## src/rtl/reg_bank_wr_arbiter_if.sv

```systemverilog
// Write-path bundle between requesters A/B, the arbiter and the register bank.
// prot_err exists only when REG_ARB_PROT_EN is defined.
interface reg_bank_wr_arbiter_if #(
    parameter int NREGS = 4,
    parameter int AW    = 2
);
    logic             a_req;
    logic [AW-1:0]    a_addr;
    logic [1:0]       a_len;
    logic [15:0]      a_data;
    logic             a_gnt;
    logic             a_ack;
    logic             b_req;
    logic [AW-1:0]    b_addr;
    logic [1:0]       b_len;
    logic [15:0]      b_data;
    logic             b_gnt;
    logic             b_ack;
    logic [NREGS-1:0] reg_en;
    logic [15:0]      reg_wdata;
    logic             busy;
`ifdef REG_ARB_PROT_EN
    logic             prot_err;
`endif

    modport master (
        output a_req, a_addr, a_len, a_data, b_req, b_addr, b_len, b_data,
        input  a_gnt, a_ack, b_gnt, b_ack, reg_en, reg_wdata, busy
`ifdef REG_ARB_PROT_EN
        , input prot_err
`endif
    );

    modport slave (
        input  a_req, a_addr, a_len, a_data, b_req, b_addr, b_len, b_data,
        output a_gnt, a_ack, b_gnt, b_ack, reg_en, reg_wdata, busy
`ifdef REG_ARB_PROT_EN
        , output prot_err
`endif
    );
endinterface

```

## src/rtl/reg_bank_wr_arbiter.sv

```systemverilog
// Round-robin burst write arbiter for a bank of NREGS 16-bit registers.
// Define REG_ARB_PROT_EN to write-protect register 0 against requester B.
module reg_bank_wr_arbiter #(
    parameter int NREGS = 4,
    parameter int AW    = 2
) (
    input  logic                 clk,
    input  logic                 rst,
    reg_bank_wr_arbiter_if.slave bus
);
    localparam logic [1:0] IDLE    = 2'd0;
    localparam logic [1:0] BURST_A = 2'd1;
    localparam logic [1:0] BURST_B = 2'd2;

    logic [1:0]    state, state_nxt;
    logic          prio, prio_nxt;
    logic [AW-1:0] cur_addr, addr_nxt;
    logic [1:0]    beats_left, beats_nxt;
    logic          own_a, own_b, beat, wr;
    logic [15:0]   data_sel;

    // All outputs decode from state, so an async reset clears them without a clock edge.
    assign own_a    = (state == BURST_A);
    assign own_b    = (state == BURST_B);
    assign beat     = (own_a && bus.a_req) || (own_b && bus.b_req);
    assign data_sel = own_a ? bus.a_data : bus.b_data;

`ifdef REG_ARB_PROT_EN
    logic blocked;
    assign blocked = own_b && bus.b_req && (cur_addr == '0);
    assign wr      = beat && !blocked;

    always_ff @(posedge clk or negedge rst) begin
        if (!rst) bus.prot_err <= 1'b0;
        else      bus.prot_err <= blocked;
    end
`else
    assign wr = beat;
`endif

    assign bus.a_gnt     = own_a;
    assign bus.b_gnt     = own_b;
    assign bus.busy      = own_a || own_b;
    assign bus.a_ack     = own_a && bus.a_req;
    assign bus.b_ack     = own_b && bus.b_req;
    assign bus.reg_wdata = beat ? data_sel : 16'h0;
    assign bus.reg_en    = wr ? (NREGS'(1) << cur_addr) : '0;

    always_comb begin
        state_nxt = state;
        prio_nxt  = prio;
        addr_nxt  = cur_addr;
        beats_nxt = beats_left;
        case (state)
            IDLE: begin
                if (bus.a_req && (!bus.b_req || !prio)) begin
                    state_nxt = BURST_A;
                    addr_nxt  = bus.a_addr;
                    beats_nxt = bus.a_len;
                end else if (bus.b_req) begin
                    state_nxt = BURST_B;
                    addr_nxt  = bus.b_addr;
                    beats_nxt = bus.b_len;
                end
            end
            BURST_A, BURST_B: begin
                if (beat) begin
                    addr_nxt  = cur_addr + AW'(1);
                    beats_nxt = beats_left - 2'd1;
                end
                // Last beat or abort: hand preference to the requester that just lost.
                if (!beat || beats_left == 2'd0) begin
                    state_nxt = IDLE;
                    prio_nxt  = own_a;
                end
            end
            default: state_nxt = IDLE;
        endcase
    end

    always_ff @(posedge clk or negedge rst) begin
        if (!rst) begin
            state      <= IDLE;
            prio       <= 1'b0;
            cur_addr   <= '0;
            beats_left <= 2'd0;
        end else begin
            state      <= state_nxt;
            prio       <= prio_nxt;
            cur_addr   <= addr_nxt;
            beats_left <= beats_nxt;
        end
    end
endmodule
```

## src/flat_wrapper.sv

```systemverilog
// flat-port wrapper written by rule: the top's interface ports become plain ports
module reg_bank_wr_arbiter_flat 
#(
    parameter int NREGS = 4,
    parameter int AW    = 2
)
  (clk, rst, bus_a_req, bus_a_addr, bus_a_len, bus_a_data, bus_b_req, bus_b_addr, bus_b_len, bus_b_data, bus_a_gnt, bus_a_ack, bus_b_gnt, bus_b_ack, bus_reg_en, bus_reg_wdata, bus_busy);
  reg_bank_wr_arbiter_if #(.NREGS(NREGS), .AW(AW)) bus_i ();
  input  logic clk;
  input  logic rst;
  input wire logic [$bits(bus_i.a_req)-1:0] bus_a_req;
  input wire logic [$bits(bus_i.a_addr)-1:0] bus_a_addr;
  input wire logic [$bits(bus_i.a_len)-1:0] bus_a_len;
  input wire logic [$bits(bus_i.a_data)-1:0] bus_a_data;
  input wire logic [$bits(bus_i.b_req)-1:0] bus_b_req;
  input wire logic [$bits(bus_i.b_addr)-1:0] bus_b_addr;
  input wire logic [$bits(bus_i.b_len)-1:0] bus_b_len;
  input wire logic [$bits(bus_i.b_data)-1:0] bus_b_data;
  output wire logic [$bits(bus_i.a_gnt)-1:0] bus_a_gnt;
  output wire logic [$bits(bus_i.a_ack)-1:0] bus_a_ack;
  output wire logic [$bits(bus_i.b_gnt)-1:0] bus_b_gnt;
  output wire logic [$bits(bus_i.b_ack)-1:0] bus_b_ack;
  output wire logic [$bits(bus_i.reg_en)-1:0] bus_reg_en;
  output wire logic [$bits(bus_i.reg_wdata)-1:0] bus_reg_wdata;
  output wire logic [$bits(bus_i.busy)-1:0] bus_busy;
  assign bus_i.a_req = bus_a_req;
  assign bus_i.a_addr = bus_a_addr;
  assign bus_i.a_len = bus_a_len;
  assign bus_i.a_data = bus_a_data;
  assign bus_i.b_req = bus_b_req;
  assign bus_i.b_addr = bus_b_addr;
  assign bus_i.b_len = bus_b_len;
  assign bus_i.b_data = bus_b_data;
  assign bus_a_gnt = bus_i.a_gnt;
  assign bus_a_ack = bus_i.a_ack;
  assign bus_b_gnt = bus_i.b_gnt;
  assign bus_b_ack = bus_i.b_ack;
  assign bus_reg_en = bus_i.reg_en;
  assign bus_reg_wdata = bus_i.reg_wdata;
  assign bus_busy = bus_i.busy;
  reg_bank_wr_arbiter #(.NREGS(NREGS), .AW(AW)) u_core (.clk(clk), .rst(rst), .bus(bus_i));
endmodule
```

## config.mk

```make
export PLATFORM = asap7
export DESIGN_NAME = reg_bank_wr_arbiter_flat
export DESIGN_NICKNAME = d
export VERILOG_FILES = /design/src/rtl/reg_bank_wr_arbiter_if.sv /design/src/rtl/reg_bank_wr_arbiter.sv /design/src/flat_wrapper.sv
export SDC_FILE = /design/constraint.sdc
export NUM_CORES = 1
export LEC_CHECK = 0
export BUFFER_PORTS_ARGS = -buffer_cell BUFx2_ASAP7_75t_R
export CORE_UTILIZATION = 46
export CORNER = TC
export DETAILED_ROUTE_END_ITERATION = 16
export GPL_TIMING_DRIVEN = 1
export PLACE_DENSITY = 0.86
export RECOVER_POWER = 25
export SLEW_MARGIN = 20
export SYNTH_ARGS = -nofsm -noshare
export SYNTH_HDL_FRONTEND = slang
export SYNTH_SLANG_ARGS = --single-unit
```

## constraint.sdc

```tcl
# times in ps, capacitances in fF
create_clock -name clk -period 509 [get_ports clk]
set_input_delay 25.45 -clock clk [delete_from_list [all_inputs] [get_ports clk]]
set_output_delay 25.45 -clock clk [all_outputs]
set_load 2 [all_outputs]
```

; Word-level counts from Yosys, hierarchy flattened
; Index checks and enable logic that the tools add are counted.
; Widths: inputs -> output; s select.
[classes]
addsub = 2
n_eq_ne = 5
shift = 1
muxes = 15
reduce_logical = 17
[ops]
columns = op, n
row1 = $mux 16, 2
row2 = $mux 2, 9
row3 = $pmux 2 s2, 3
row4 = $logic_not 2->1, 2
row5 = $logic_or 1x1->1, 4
row6 = $mux 4, 1
row7 = $ne 2x1->1 const B, 2
row8 = $reduce_and 2->1, 2
row9 = $shl 1x2->4 const A, 1
row10 = $logic_and 1x1->1, 3
row11 = $logic_not 1->1, 3
row12 = $ne 3x2->1 const B, 1
row13 = $reduce_and 3->1, 1
row14 = $add 2x1->2 const B, 1
row15 = $eq 2x1->1 const B, 1
row16 = $eq 2x2->1 const B, 1
row17 = $reduce_bool 2->1, 1
row18 = $reduce_or 2->1, 1
row19 = $sub 2x1->2 const B, 1
[word_totals]
reg_bits = 7
input_bits = 44
output_inout_bits = 25
word_cells = 44

; Longest topological paths before layout
; Gate-level depths: netlist of run 1.
[depth]
ltp_word = 7
ltp_mapped = 6
ltp_nobuf = 4

; Worst setup path before layout of run 1
; No wires, ideal clock.
[synth_timing]
path_kind = reg2out
startpoint = register u_core.state[0]
endpoint = output port bus_reg_en[0]
arrival_time_ps = 196.9
t_required_ps = 483.6
slack_ps = 286.6
path_stages_with_launch = 7
n_path_buf = 2
path_cell_list = DFFASRHQNx1 -> BUFx6f -> XNOR2x1 -> INVx3 -> AND2x4 -> BUFx6f -> AND3x2
[synth_between]
elab_chain_len = 4
word_cells_on_any_way = 6
classes_between = eq/ne (2) / mux (1) / reduce/logical (3)
[synth_lines]
columns = item, line
row1 = from (decl), reg_bank_wr_arbiter.sv:15  ; logic [1:0] state, state_nxt;
row2 = from (signal assigned), reg_bank_wr_arbiter.sv:88  ; state <= state_nxt;
row3 = $eq 2x1->1 or $eq 2x2->1 (tied branches), "reg_bank_wr_arbiter.sv:23, reg_bank_wr_arbiter.sv:24"
row4 = $logic_and 1x1->1, reg_bank_wr_arbiter.sv:25  ; assign beat = (own_a && bus.a_req) || (own_b && bus.b_req);
row5 = $logic_or 1x1->1 *, reg_bank_wr_arbiter.sv:25
row6 = $mux 4 *, reg_bank_wr_arbiter.sv:47  ; assign bus.reg_en = wr ? (NREGS'(1) << cur_addr) : '0;
row7 = to (decl), flat_wrapper.sv:23  ; output wire logic [$bits(bus_i.reg_en)-1:0] bus_reg_en;
; Every way passes the cells marked *; elsewhere a longest branch is shown, timed or not.

; Final worst setup path of run 1
[layout_timing]
startpoint = register u_core.state[0]
endpoint = output port bus_reg_wdata[1]
[layout_between]
elab_chain_len = 4
word_cells_on_any_way = 7
classes_between = eq/ne (2) / mux (2) / reduce/logical (3)
[layout_lines]
columns = item, line
row1 = $eq 2x1->1 or $eq 2x2->1 (tied branches), "reg_bank_wr_arbiter.sv:23, reg_bank_wr_arbiter.sv:24"
row2 = $logic_and 1x1->1, reg_bank_wr_arbiter.sv:25
row3 = $logic_or 1x1->1, reg_bank_wr_arbiter.sv:25
row4 = $mux 16 *, reg_bank_wr_arbiter.sv:46  ; assign bus.reg_wdata = beat ? data_sel : 16'h0;
row5 = to (decl), flat_wrapper.sv:24  ; output wire logic [$bits(bus_i.reg_wdata)-1:0] bus_reg_wdata;
; Marks and branches as above.

==> impl_metrics.ini, run 1 <==
[die]
core_um2 = 26.9
start_util_pct = 47.5
die_h_um = 7.27
io_pins = 69
rows = 19
die_w_um = 7.27
dieArea_um2 = 52.8

[sta]
fin_skew_ps = 2.41
drv_slew = 0
tightestPinTransition_ps = 184
slew_headroom_pct = 42.3
hold_violations = 0
finalSetupViolations = 0
post-route-min-period_ps = 372
fin_crit_sh_pct = 73.0
fmax_mhz = 2690
setup-tns-final_ps = 0
rsz0062_at_grt = false
layout_setup_ws_ps = 137

[routing]
drt_iter0_drc = 39
antenna_left = 0
first_pass_iters = 2
wl_m2_um = 103
vias_per_cell = 5.78
vias = 1288
wl_m3_um = 158
wl_m4_um = 45
post_drt_wl_per_cell_um = 1.52
drc = 0
routed_wl_um = 339

[final_layout]
seq_area_um2 = 2.65
areaGrowthSynthToFinish_pct = 45.9
num_antenna_cells = 0
final_cell_mix = BUFx2, AO21x1, AND2x2, AND3x1, INVx1
final_nets = 230
multi_input_area_um2 = 8.76
drive_gt1_share_pct = 57.8
fillers = 170
fin_util_pct = 69.3
finalInstanceArea_um2 = 18.6
final_common_cell = BUFx2

[placement]
dpl_cell_area_um2 = 18.2
pre_cts_ws_ps = 196
dp_hpwl_um = 289
gp_congestion = 0.488
port_buffers = 68

[power]
peakVddDrop_mv = 5.95
power_frac_clock_pct = 6.1
switching_share_pct = 46.2
seq_power_share_pct = 20.6
p_int_mw = 0.125
power_mw = 0.232
p_comb_share_pct = 73.3
switchingPower_mw = 0.107
p_leak_nw = 15.3
power_density_nw_per_um2 = 12400

[critical_path]
cp-startpoint = u_core.state[0]$_DFFE_PN0P_
worst_setup_path_end_kind = primary output
cp.arrival_ps = 346
start_kind = flip-flop
worstReg2RegStart = u_core.state[1]$_DFFE_PN0P_
cp_max_fo = 19
cp.required_ps = 484
critical_path_class = reg2out

[status]
status = finished, final reports clean

[clock_network]
cts_buffer_depth = 2
post_cts_resized = 0
clkTransAtPathRegs_ps = 16
htreeDepth = 1
clk-insertion-delay-late_ps = 38
cts_sinks = 7
numCtsBuffers = 3
clockRootBuffer = BUFx2
cts_tree = done

[worst_hold_path]
worst_hold_path_type = in2async

[synthesis]
syn_avg_cell_area_um2 = 0.113
synth_area_um2 = 12.8
yosysWarnings = 1
synth_cell_types = 26
syn_inst = 113
synth.ff_latch_count = 7
synth-seq-area-share_pct = 20.8

[global_routing]
grtUsageTotal_pct = 8.20
grt_pass1_wl_um = 554
grt_pass1_vias = 1352
gr-total-overflow = 0
grt_max_degree = 25

[run]
max_cap_viol_count = 0
[synthesized netlist by cell type]
library cell / n / area (um2)
BUFx3: 4 / 0.350
OA211x2: 4 / 0.467
XOR2x2: 1 / 0.160
AOI22x1: 1 / 0.146
INVx2: 1 / 0.0583
AO221x1: 3 / 0.437
AND2x4: 1 / 0.146
INVx3: 1 / 0.0729
BUFx6f: 3 / 0.437
AOI21x1: 1 / 0.117
AND3x1: 19 / 1.66
OR3x1: 2 / 0.175
INVx1: 7 / 0.306
NAND2x2: 1 / 0.146
AO21x1: 22 / 1.92
BUFx2: 1 / 0.0729
AND2x2: 20 / 1.75
TIEHIx1: 1 / 0.0437
NOR2x1: 2 / 0.175
AO22x2: 1 / 0.146
XNOR2x1: 1 / 0.175
DFFASRHQNx1: 7 / 2.65
AND3x2: 4 / 0.408
OA22x2: 1 / 0.146
AOI211x1: 2 / 0.350
OAI21x1: 2 / 0.233
[routing by layer]
metal  share of wire, %  up-vias  GRT usage, %
M2                   30      624          14.8
M6                    0        0             0
M7                    0        -             0
M4                   13       39          4.06
M5                  9.4        0          4.82
M3                   47       93          16.6
M1                    -      532             -
[per-stage QoR]
| step | instances | hold WS [ps] |
|---|---|---|
| 2_1_floorplan | 119 | 4.29 |
| 3_3_place_gp | 217 | 24.5 |
| 3_5_place_dp | 217 | 25.0 |
| 4_1_cts | 223 | 12.8 |
| 5_1_grt | 223 | 11.7 |
| 6_report | 223 | 12.0 |
[path summary, 6_finish.rpt]
path                                                     to  slack (ps)  cells after the start
max                                        bus_reg_wdata[1]         137                      5
min                          u_core.cur_addr[0]$_DFFE_PN0P_          12                      3
max reg2reg                u_core.beats_left[0]$_DFFE_PN0P_         204                      4
min reg2reg                u_core.beats_left[1]$_DFFE_PN0P_          78                      2
max in group asynchronous  u_core.beats_left[0]$_DFFE_PN0P_         481                      3
min in group clk             u_core.cur_addr[0]$_DFFE_PN0P_          30                      3
[critical path, stage by stage (launching register included)]
cell	delay [ps]
DFFASRHQNx1	89
INVx1	77
NAND2x2	66
AO21x1	31
AND2x2	20
BUFx2	20
[registers in the layout (all words and copies together) (netlist names)]
signal,cells
u_core.cur_addr,2
u_core.beats_left,2
u_core.prio,1
u_core.state,2
[layout make-up]
class / count / area share [%]
tie cells: 7 / 1.64
multi-input cells: 88 / 47.1
repair buffers: 70 / 27.4
flip-flops and latches: 7 / 14.3
clock buffers: 4 / 1.57
inverters: 9 / 2.11
well taps: 38 / 5.95
[power groups by stage]
stage	Sequential [mW]	Combinational, mW	Clock [mW]
after floorplan	0.0368	0.156	0
after global routing	0.0490	0.178	0.0149
after global placement	0.0479	0.168	0
after CTS	0.0479	0.172	0.0143
final	0.0476	0.170	0.0142
after detailed placement	0.0483	0.172	0
[cells by family after synthesis]
group           share of synthesized area [%]
compound gates                           31.1
xor+xnor                                 2.63
buf+inv                                  10.2
flops                                    20.8
other cells                             0.343
simple gates                             35.0
[what timing repair did]
| action | in CTS | in global routing |
|---|---|---|
| hold buffers | 2 | 0 |
| setup buffers | 0 | 0 |
| endpoints found under the hold margin | 7 | 0 |
(Power assumes the default switching activity.)
==> run 2, diff against run 1 <==
--- a/config.mk
+++ b/config.mk
@@ -6,11 +6,11 @@
 export NUM_CORES = 1
 export LEC_CHECK = 0
 export BUFFER_PORTS_ARGS = -buffer_cell BUFx2_ASAP7_75t_R
-export CORE_UTILIZATION = 46
+export CORE_UTILIZATION = 43
 export CORNER = TC
 export DETAILED_ROUTE_END_ITERATION = 16
 export GPL_TIMING_DRIVEN = 1
-export PLACE_DENSITY = 0.86
+export PLACE_DENSITY = 0.81
 export RECOVER_POWER = 25
 export SLEW_MARGIN = 20
 export SYNTH_ARGS = -nofsm -noshare
==> constraint.sdc (replaced) <==
# times in ps, capacitances in fF
create_clock -name clk -period 380 [get_ports clk]
set_input_delay 19 -clock clk [delete_from_list [all_inputs] [get_ports clk]]
set_output_delay 19 -clock clk [all_outputs]
set_load 2 [all_outputs]
==> run 2 against run 1 <==
Compared with the run above:
- die area grew 5.0%
- largest power group unchanged
- power grew 34%
- cell area grew 0.55%
- critical path depth is the same
- final cell count grew 0.45%
- largest cell class unchanged
- clock skew grew 0.18 ps
- critical endpoint is now bus_reg_wdata[13]
==> impl_metrics.ini, run 2 (synthesized netlist as in run 1, its figures left out) <==
[sta]
tightestPinTransition_ps = 119
fin_skew_ps = 2.59
fin_crit_sh_pct = 86.4
slew_headroom_pct = 62.7
drv_slew = 0
rsz0062_at_grt = false
fmax_mhz = 3050
post-route-min-period_ps = 328
hold_violations = 0
hold_slack_ps = 6.71
finalSetupViolations = 0
setup-tns-final_ps = 0

[clock_network]
post_cts_resized = 0
htreeDepth = 1
numCtsBuffers = 3
clockRootBuffer = BUFx2
clk-insertion-delay-late_ps = 38
cts_sinks = 7
cts_tree = done
cts_setup_buffers = 0
clkTransAtPathRegs_ps = 16
cts_buffer_depth = 2

[die]
die_h_um = 7.45
core_um2 = 27.7
io_pins = 69
dieArea_um2 = 55.4
die_w_um = 7.45
start_util_pct = 46.1
rows = 19

[run]
max_cap_viol_count = 0

[power]
seq_power_share_pct = 19.2
switching_share_pct = 46.1
power_frac_clock_pct = 6.1
p_leak_nw = 15.5
power_density_nw_per_um2 = 16600
switchingPower_mw = 0.143
p_comb_share_pct = 74.7
peakVddDrop_mv = 10.1
p_int_mw = 0.168

[routing]
post_drt_wl_per_cell_um = 1.54
vias = 1308
routed_wl_um = 344
antenna_left = 0
wl_m2_um = 125
vias_per_cell = 5.84
drt_iter0_drc = 16
first_pass_iters = 2
drc = 0
wl_m4_um = 36
wl_m3_um = 148

[critical_path]
r2r_slack_ps = 108
critical_path_class = reg2out
cp.arrival_ps = 309
cp.required_ps = 361
critPathSlowestCell = DFFASRHQNx1
crit_family = flip-flops
cp_max_fo = 19
start_kind = flip-flop
worst_setup_path_end_kind = primary output
crit_buf_inv = 2
cp-startpoint = u_core.state[0]$_DFFE_PN0P_
worstReg2RegStart = u_core.state[1]$_DFFE_PN0P_
crit_chain = INVx2 > NAND2x2 > AO21x1 > AND2x2 > BUFx2
reg2reg_depth = 4
max_stage_delay_ps = 90
r2r-end = u_core.beats_left[1]$_DFFE_PN0P_

[global_routing]
gr-total-overflow = 0
grt_pass1_vias = 1320
grt_pass1_wl_um = 562
grtUsageTotal_pct = 7.63
grt_max_degree = 24

[final_layout]
final_common_cell = BUFx2
fillers = 186
finalInstanceArea_um2 = 18.7
num_antenna_cells = 0
final_nets = 231
areaGrowthSynthToFinish_pct = 46.7
fin_util_pct = 67.6
final_cell_mix = BUFx2, AO21x1, AND2x2, AND3x1, INVx1
reg_top3 = u_core.beats_left (2), u_core.cur_addr (2), u_core.state (2)
drive_gt1_share_pct = 58.6

[placement]
port_buffers = 68
dp_hpwl_um = 281
gp_congestion = 0.479
dpl_cell_area_um2 = 18.3

[worst_hold_path]
worst_hold_path_type = in2async

[status]
status = finished, final reports clean
## run 2: worst max path at each step
stage / to / cells past startpoint / slack (ps)
2_1_floorplan: bus_reg_en[0] / 6 / 164
3_3_place_gp: bus_reg_wdata[14] / 5 / 105
3_5_place_dp: bus_reg_wdata[11] / 5 / 99
4_1_cts: bus_reg_wdata[11] / 5 / 55
5_1_grt: bus_reg_wdata[11] / 5 / 41
6_report: bus_reg_wdata[13] / 5 / 52
## run 2: timing repair
item,CTS,global route
endpoints found under the setup margin,0,0
hold buffers,2,0
endpoints found under the hold margin,7,0
## run 2: metal layers
layer / global-route usage [%] / vias to the layer above / share of wire (%)
M7: 0 / - / 0
M2: 15.7 / 634 / 36
M4: 3.55 / 38 / 10
M5: 4.58 / 0 / 9.6
M3: 13.8 / 101 / 43
M6: 0 / 0 / 0
M1: - / 535 / -
## run 2: cell type report
type / count / area [um2] / share of cell area [%]
flip-flops and latches: 7 / 2.65 / 14.2
repair buffers: 71 / 5.19 / 27.7
inverters: 9 / 0.408 / 2.18
tie cells: 7 / 0.306 / 1.64
clock buffers: 4 / 0.292 / 1.56
well taps: 38 / 1.11 / 5.92
multi-input cells: 88 / 8.76 / 46.8
## run 2: worst reg2reg max path, stage by stage, from the launching register on
cell and delay, ps:
DFFASRHQNx1 106, XNOR2x1 45, INVx1 27, AND2x4 36, AO221x1 38
## run 2: power groups by stage
| stage | Sequential (mW) | Combinational (mW) | Clock [mW] |
|---|---|---|---|
| 2_1_floorplan | 0.0493 | 0.209 | 0 |
| 6_report | 0.0599 | 0.232 | 0.0190 |
| 3_5_place_dp | 0.0602 | 0.235 | 0 |
| 3_3_place_gp | 0.0594 | 0.232 | 0 |
| 4_1_cts | 0.0597 | 0.236 | 0.0192 |
| 5_1_grt | 0.0611 | 0.243 | 0.0200 |
## run 2: metrics by stage
stage | std cells | setup slack [ps] | total power, mW
after floorplan | 119 | 164 | 0.259
after global placement | 218 | 105 | 0.291
after detailed placement | 218 | 99.2 | 0.295
after CTS | 224 | 54.6 | 0.315
after global routing | 224 | 40.7 | 0.324
final | 224 | 51.6 | 0.311
==> run 3, diff against run 2 <==
--- a/config.mk
+++ b/config.mk
@@ -5,12 +5,14 @@
 export SDC_FILE = /design/constraint.sdc
 export NUM_CORES = 1
 export LEC_CHECK = 0
+export ABC_AREA = 1
 export BUFFER_PORTS_ARGS = -buffer_cell BUFx2_ASAP7_75t_R
-export CORE_UTILIZATION = 43
+export CORE_ASPECT_RATIO = 2
+export CORE_UTILIZATION = 45
 export CORNER = TC
 export DETAILED_ROUTE_END_ITERATION = 16
 export GPL_TIMING_DRIVEN = 1
-export PLACE_DENSITY = 0.81
+export PLACE_DENSITY = 0.82
 export RECOVER_POWER = 25
 export SLEW_MARGIN = 20
 export SYNTH_ARGS = -nofsm -noshare
==> run 3 against run 2 <==
Compared with the run above:
- first-iteration DRC count grew to 3.7 times the previous value
- global-route usage is 0.41 points higher
- non-clock buffer count stayed put
- count of clock-buffer cells in the layout unchanged
- sequential cell count unchanged
- register-to-register slack worse by 32 ps
- die area grew 8.2%
- worst hold slack improved by 3.5 ps
- power rose by 9.3%
- critical path type unchanged
- highest routed layer unchanged
==> impl_metrics.ini, run 3 <==
[synthesis]
netlist_top_cells_count = AND2x2, AND3x1, AOI21x1, AO21x1, INVx1
synth.most_common_cell = AND2x2
yosysTopAreaCellShare_pct = 18.4
syn_inst = 134
synth-seq-area-share_pct = 18.4
synthArstFlopShare_pct = 100
synthFlopType = DFFASRHQNx1
synth_area_um2 = 14.4
synth_top_cell_by_area = DFFASRHQNx1
synth.area.top_cells = DFFASRHQNx1, AOI21x1, AND2x2
synth_cell_types = 22
yosysWarnings = 1
synth.ff_latch_count = 7
syn_avg_cell_area_um2 = 0.108

[die]
die_h_um = 10
rows = 29
die_w_um = 6
core_um2 = 30.9
io_pins = 69
start_util_pct = 46.7
dieArea_um2 = 60.0

[clock_network]
cts_sinks = 7
cts_tree = done
cts_buffer_depth = 2
clk-insertion-delay-late_ps = 37
clockRootBuffer = BUFx2
post_cts_resized = 0
clkTransAtPathRegs_ps = 15
cts.hold.buffers_added = 2
htreeDepth = 1
numCtsBuffers = 3
cts_setup_buffers = 0

[global_routing]
use_m4_pct = 3.63
grtUsageTotal_pct = 8.04
m3_usage_pct = 16.8
grt_pass1_wl_um = 616
grt_max_degree = 22
grt_pass1_vias = 1433
grt_busiest_layer = M3
m2_usage_pct = 14.6
gr-total-overflow = 0

[critical_path]
critPathSlowestCell = DFFASRHQNx1
crit_chain = INVx8 > NAND3x1 > NAND2x1 > AND3x1 > BUFx2
cp.required_ps = 361
max_stage_delay_ps = 95
worst_setup_path_end_kind = primary output
cp_max_fo = 21
cp.arrival_ps = 332
critical_path_class = reg2out
start_kind = flip-flop
reg2reg_depth = 6

[sta]
drv_slew = 0
fin_crit_sh_pct = 92.3
rsz0062_at_grt = false
hold_violations = 0
tightestPinTransition_ps = 136
finalSetupViolations = 0
post-route-min-period_ps = 351
setup-tns-final_ps = 0
fmax_mhz = 2850
fin_skew_ps = 1.79
slew_headroom_pct = 57.6

[routing]
drt_iter0_drc = 59
vias = 1413
routed_wl_um = 385
post_drt_wl_per_cell_um = 1.45
drc = 0
vias_per_cell = 5.33
antenna_left = 0
first_pass_iters = 4

[power]
power_density_nw_per_um2 = 16100
peakVddDrop_mv = 4.44
p_leak_nw = 16.8
power_mw = 0.340

[final_layout]
final_common_cell = BUFx2
num_antenna_cells = 0
fillers = 181
reg_top3 = u_core.beats_left (2), u_core.cur_addr (2), u_core.state (2)
stdcell_count = 265
final_cell_mix = BUFx2, AND2x2, AND3x1, AOI21x1
drive_gt1_share_pct = 51.7
finalInstanceArea_um2 = 21.1
final_nets = 252
areaGrowthSynthToFinish_pct = 46.5

[placement]
gp_congestion = 0.511
dpl_cell_area_um2 = 20.7
dp_cells = 259
dp_hpwl_um = 331
port_buffers = 68

[run]
max_cap_viol_count = 0

[status]
status = finished, final reports clean

[worst_hold_path]
worst_hold_path_type = in2async
## run 3: logic make-up (layout without fill, tap and decap cells)
group | after synthesis | count (layout) | share of synthesized area [%]
and+or+nand+nor | 61 | 61 | 40.3
AOI/OAI and AO/OA | 38 | 38 | 27.7
buffers and inverters | 25 | 92 | 11.0
DFF | 7 | 7 | 18.4
xor gates and xnor gates | 2 | 2 | 2.23
other | 1 | 7 | 0.304
## run 3: per-stage QoR
step / worst slack (ps) / util, % / hold WS [ps]
after global placement: 78.7 / 66.9 / 18.1
after detailed placement: 72.0 / 66.9 / 18.2
after CTS: 29.3 / 68.4 / 7.44
after floorplan: 149 / - / -2.16
after global routing: 14.0 / 68.4 / 8.16
final: 29.1 / 68.4 / 10.2
## run 3: worst paths after layout
kind                                             start                               end  slack [ps]
min                                                rst  u_core.beats_left[0]$_DFFE_PN0P_          10
min in group clk                         bus_b_addr[0]    u_core.cur_addr[0]$_DFFE_PN0P_          22
max                        u_core.state[0]$_DFFE_PN0P_                     bus_reg_en[1]          29
max in group asynchronous                          rst       u_core.state[1]$_DFFE_PN0P_         356
min reg2reg                    u_core.prio$_DFFE_PN0P_           u_core.prio$_DFFE_PN0P_          61
max reg2reg                u_core.state[0]$_DFFE_PN0P_           u_core.prio$_DFFE_PN0P_          76
## run 3: final cells by class
type | instances | area [um2] | area share [%]
tie | 7 | 0.306 | 1.45
clock buffer | 4 | 0.292 | 1.38
inverter | 17 | 0.846 | 4.01
tap | 58 | 1.69 | 8.02
multi-input combinational | 101 | 10.1 | 48.0
sequential | 7 | 2.65 | 12.6
timing repair buffer | 71 | 5.19 | 24.6
## run 3: report_power, final
group | switching [mW] | total, mW | internal, mW
clock network | 0.00807 | 0.0187 | 0.0106
logic | 0.147 | 0.265 | 0.118
registers | 0.0162 | 0.0565 | 0.0403
## run 3: routing by layer
layer / vias to the layer above / wire length (um) / share of wire [%]
M5: 0 / 21 / 5.5
M1: 578 / - / -
M2: 705 / 119 / 31
M3: 105 / 190 / 49
M7: - / 0 / 0
M6: 0 / 0 / 0
M4: 25 / 53 / 14
## run 3: critical path: cells and delay by family, from the launching register on
family / cells / cell delay [ps]
buffers and inverters: 2 / 52
DFF: 1 / 95
and+or+nand+nor: 3 / 144
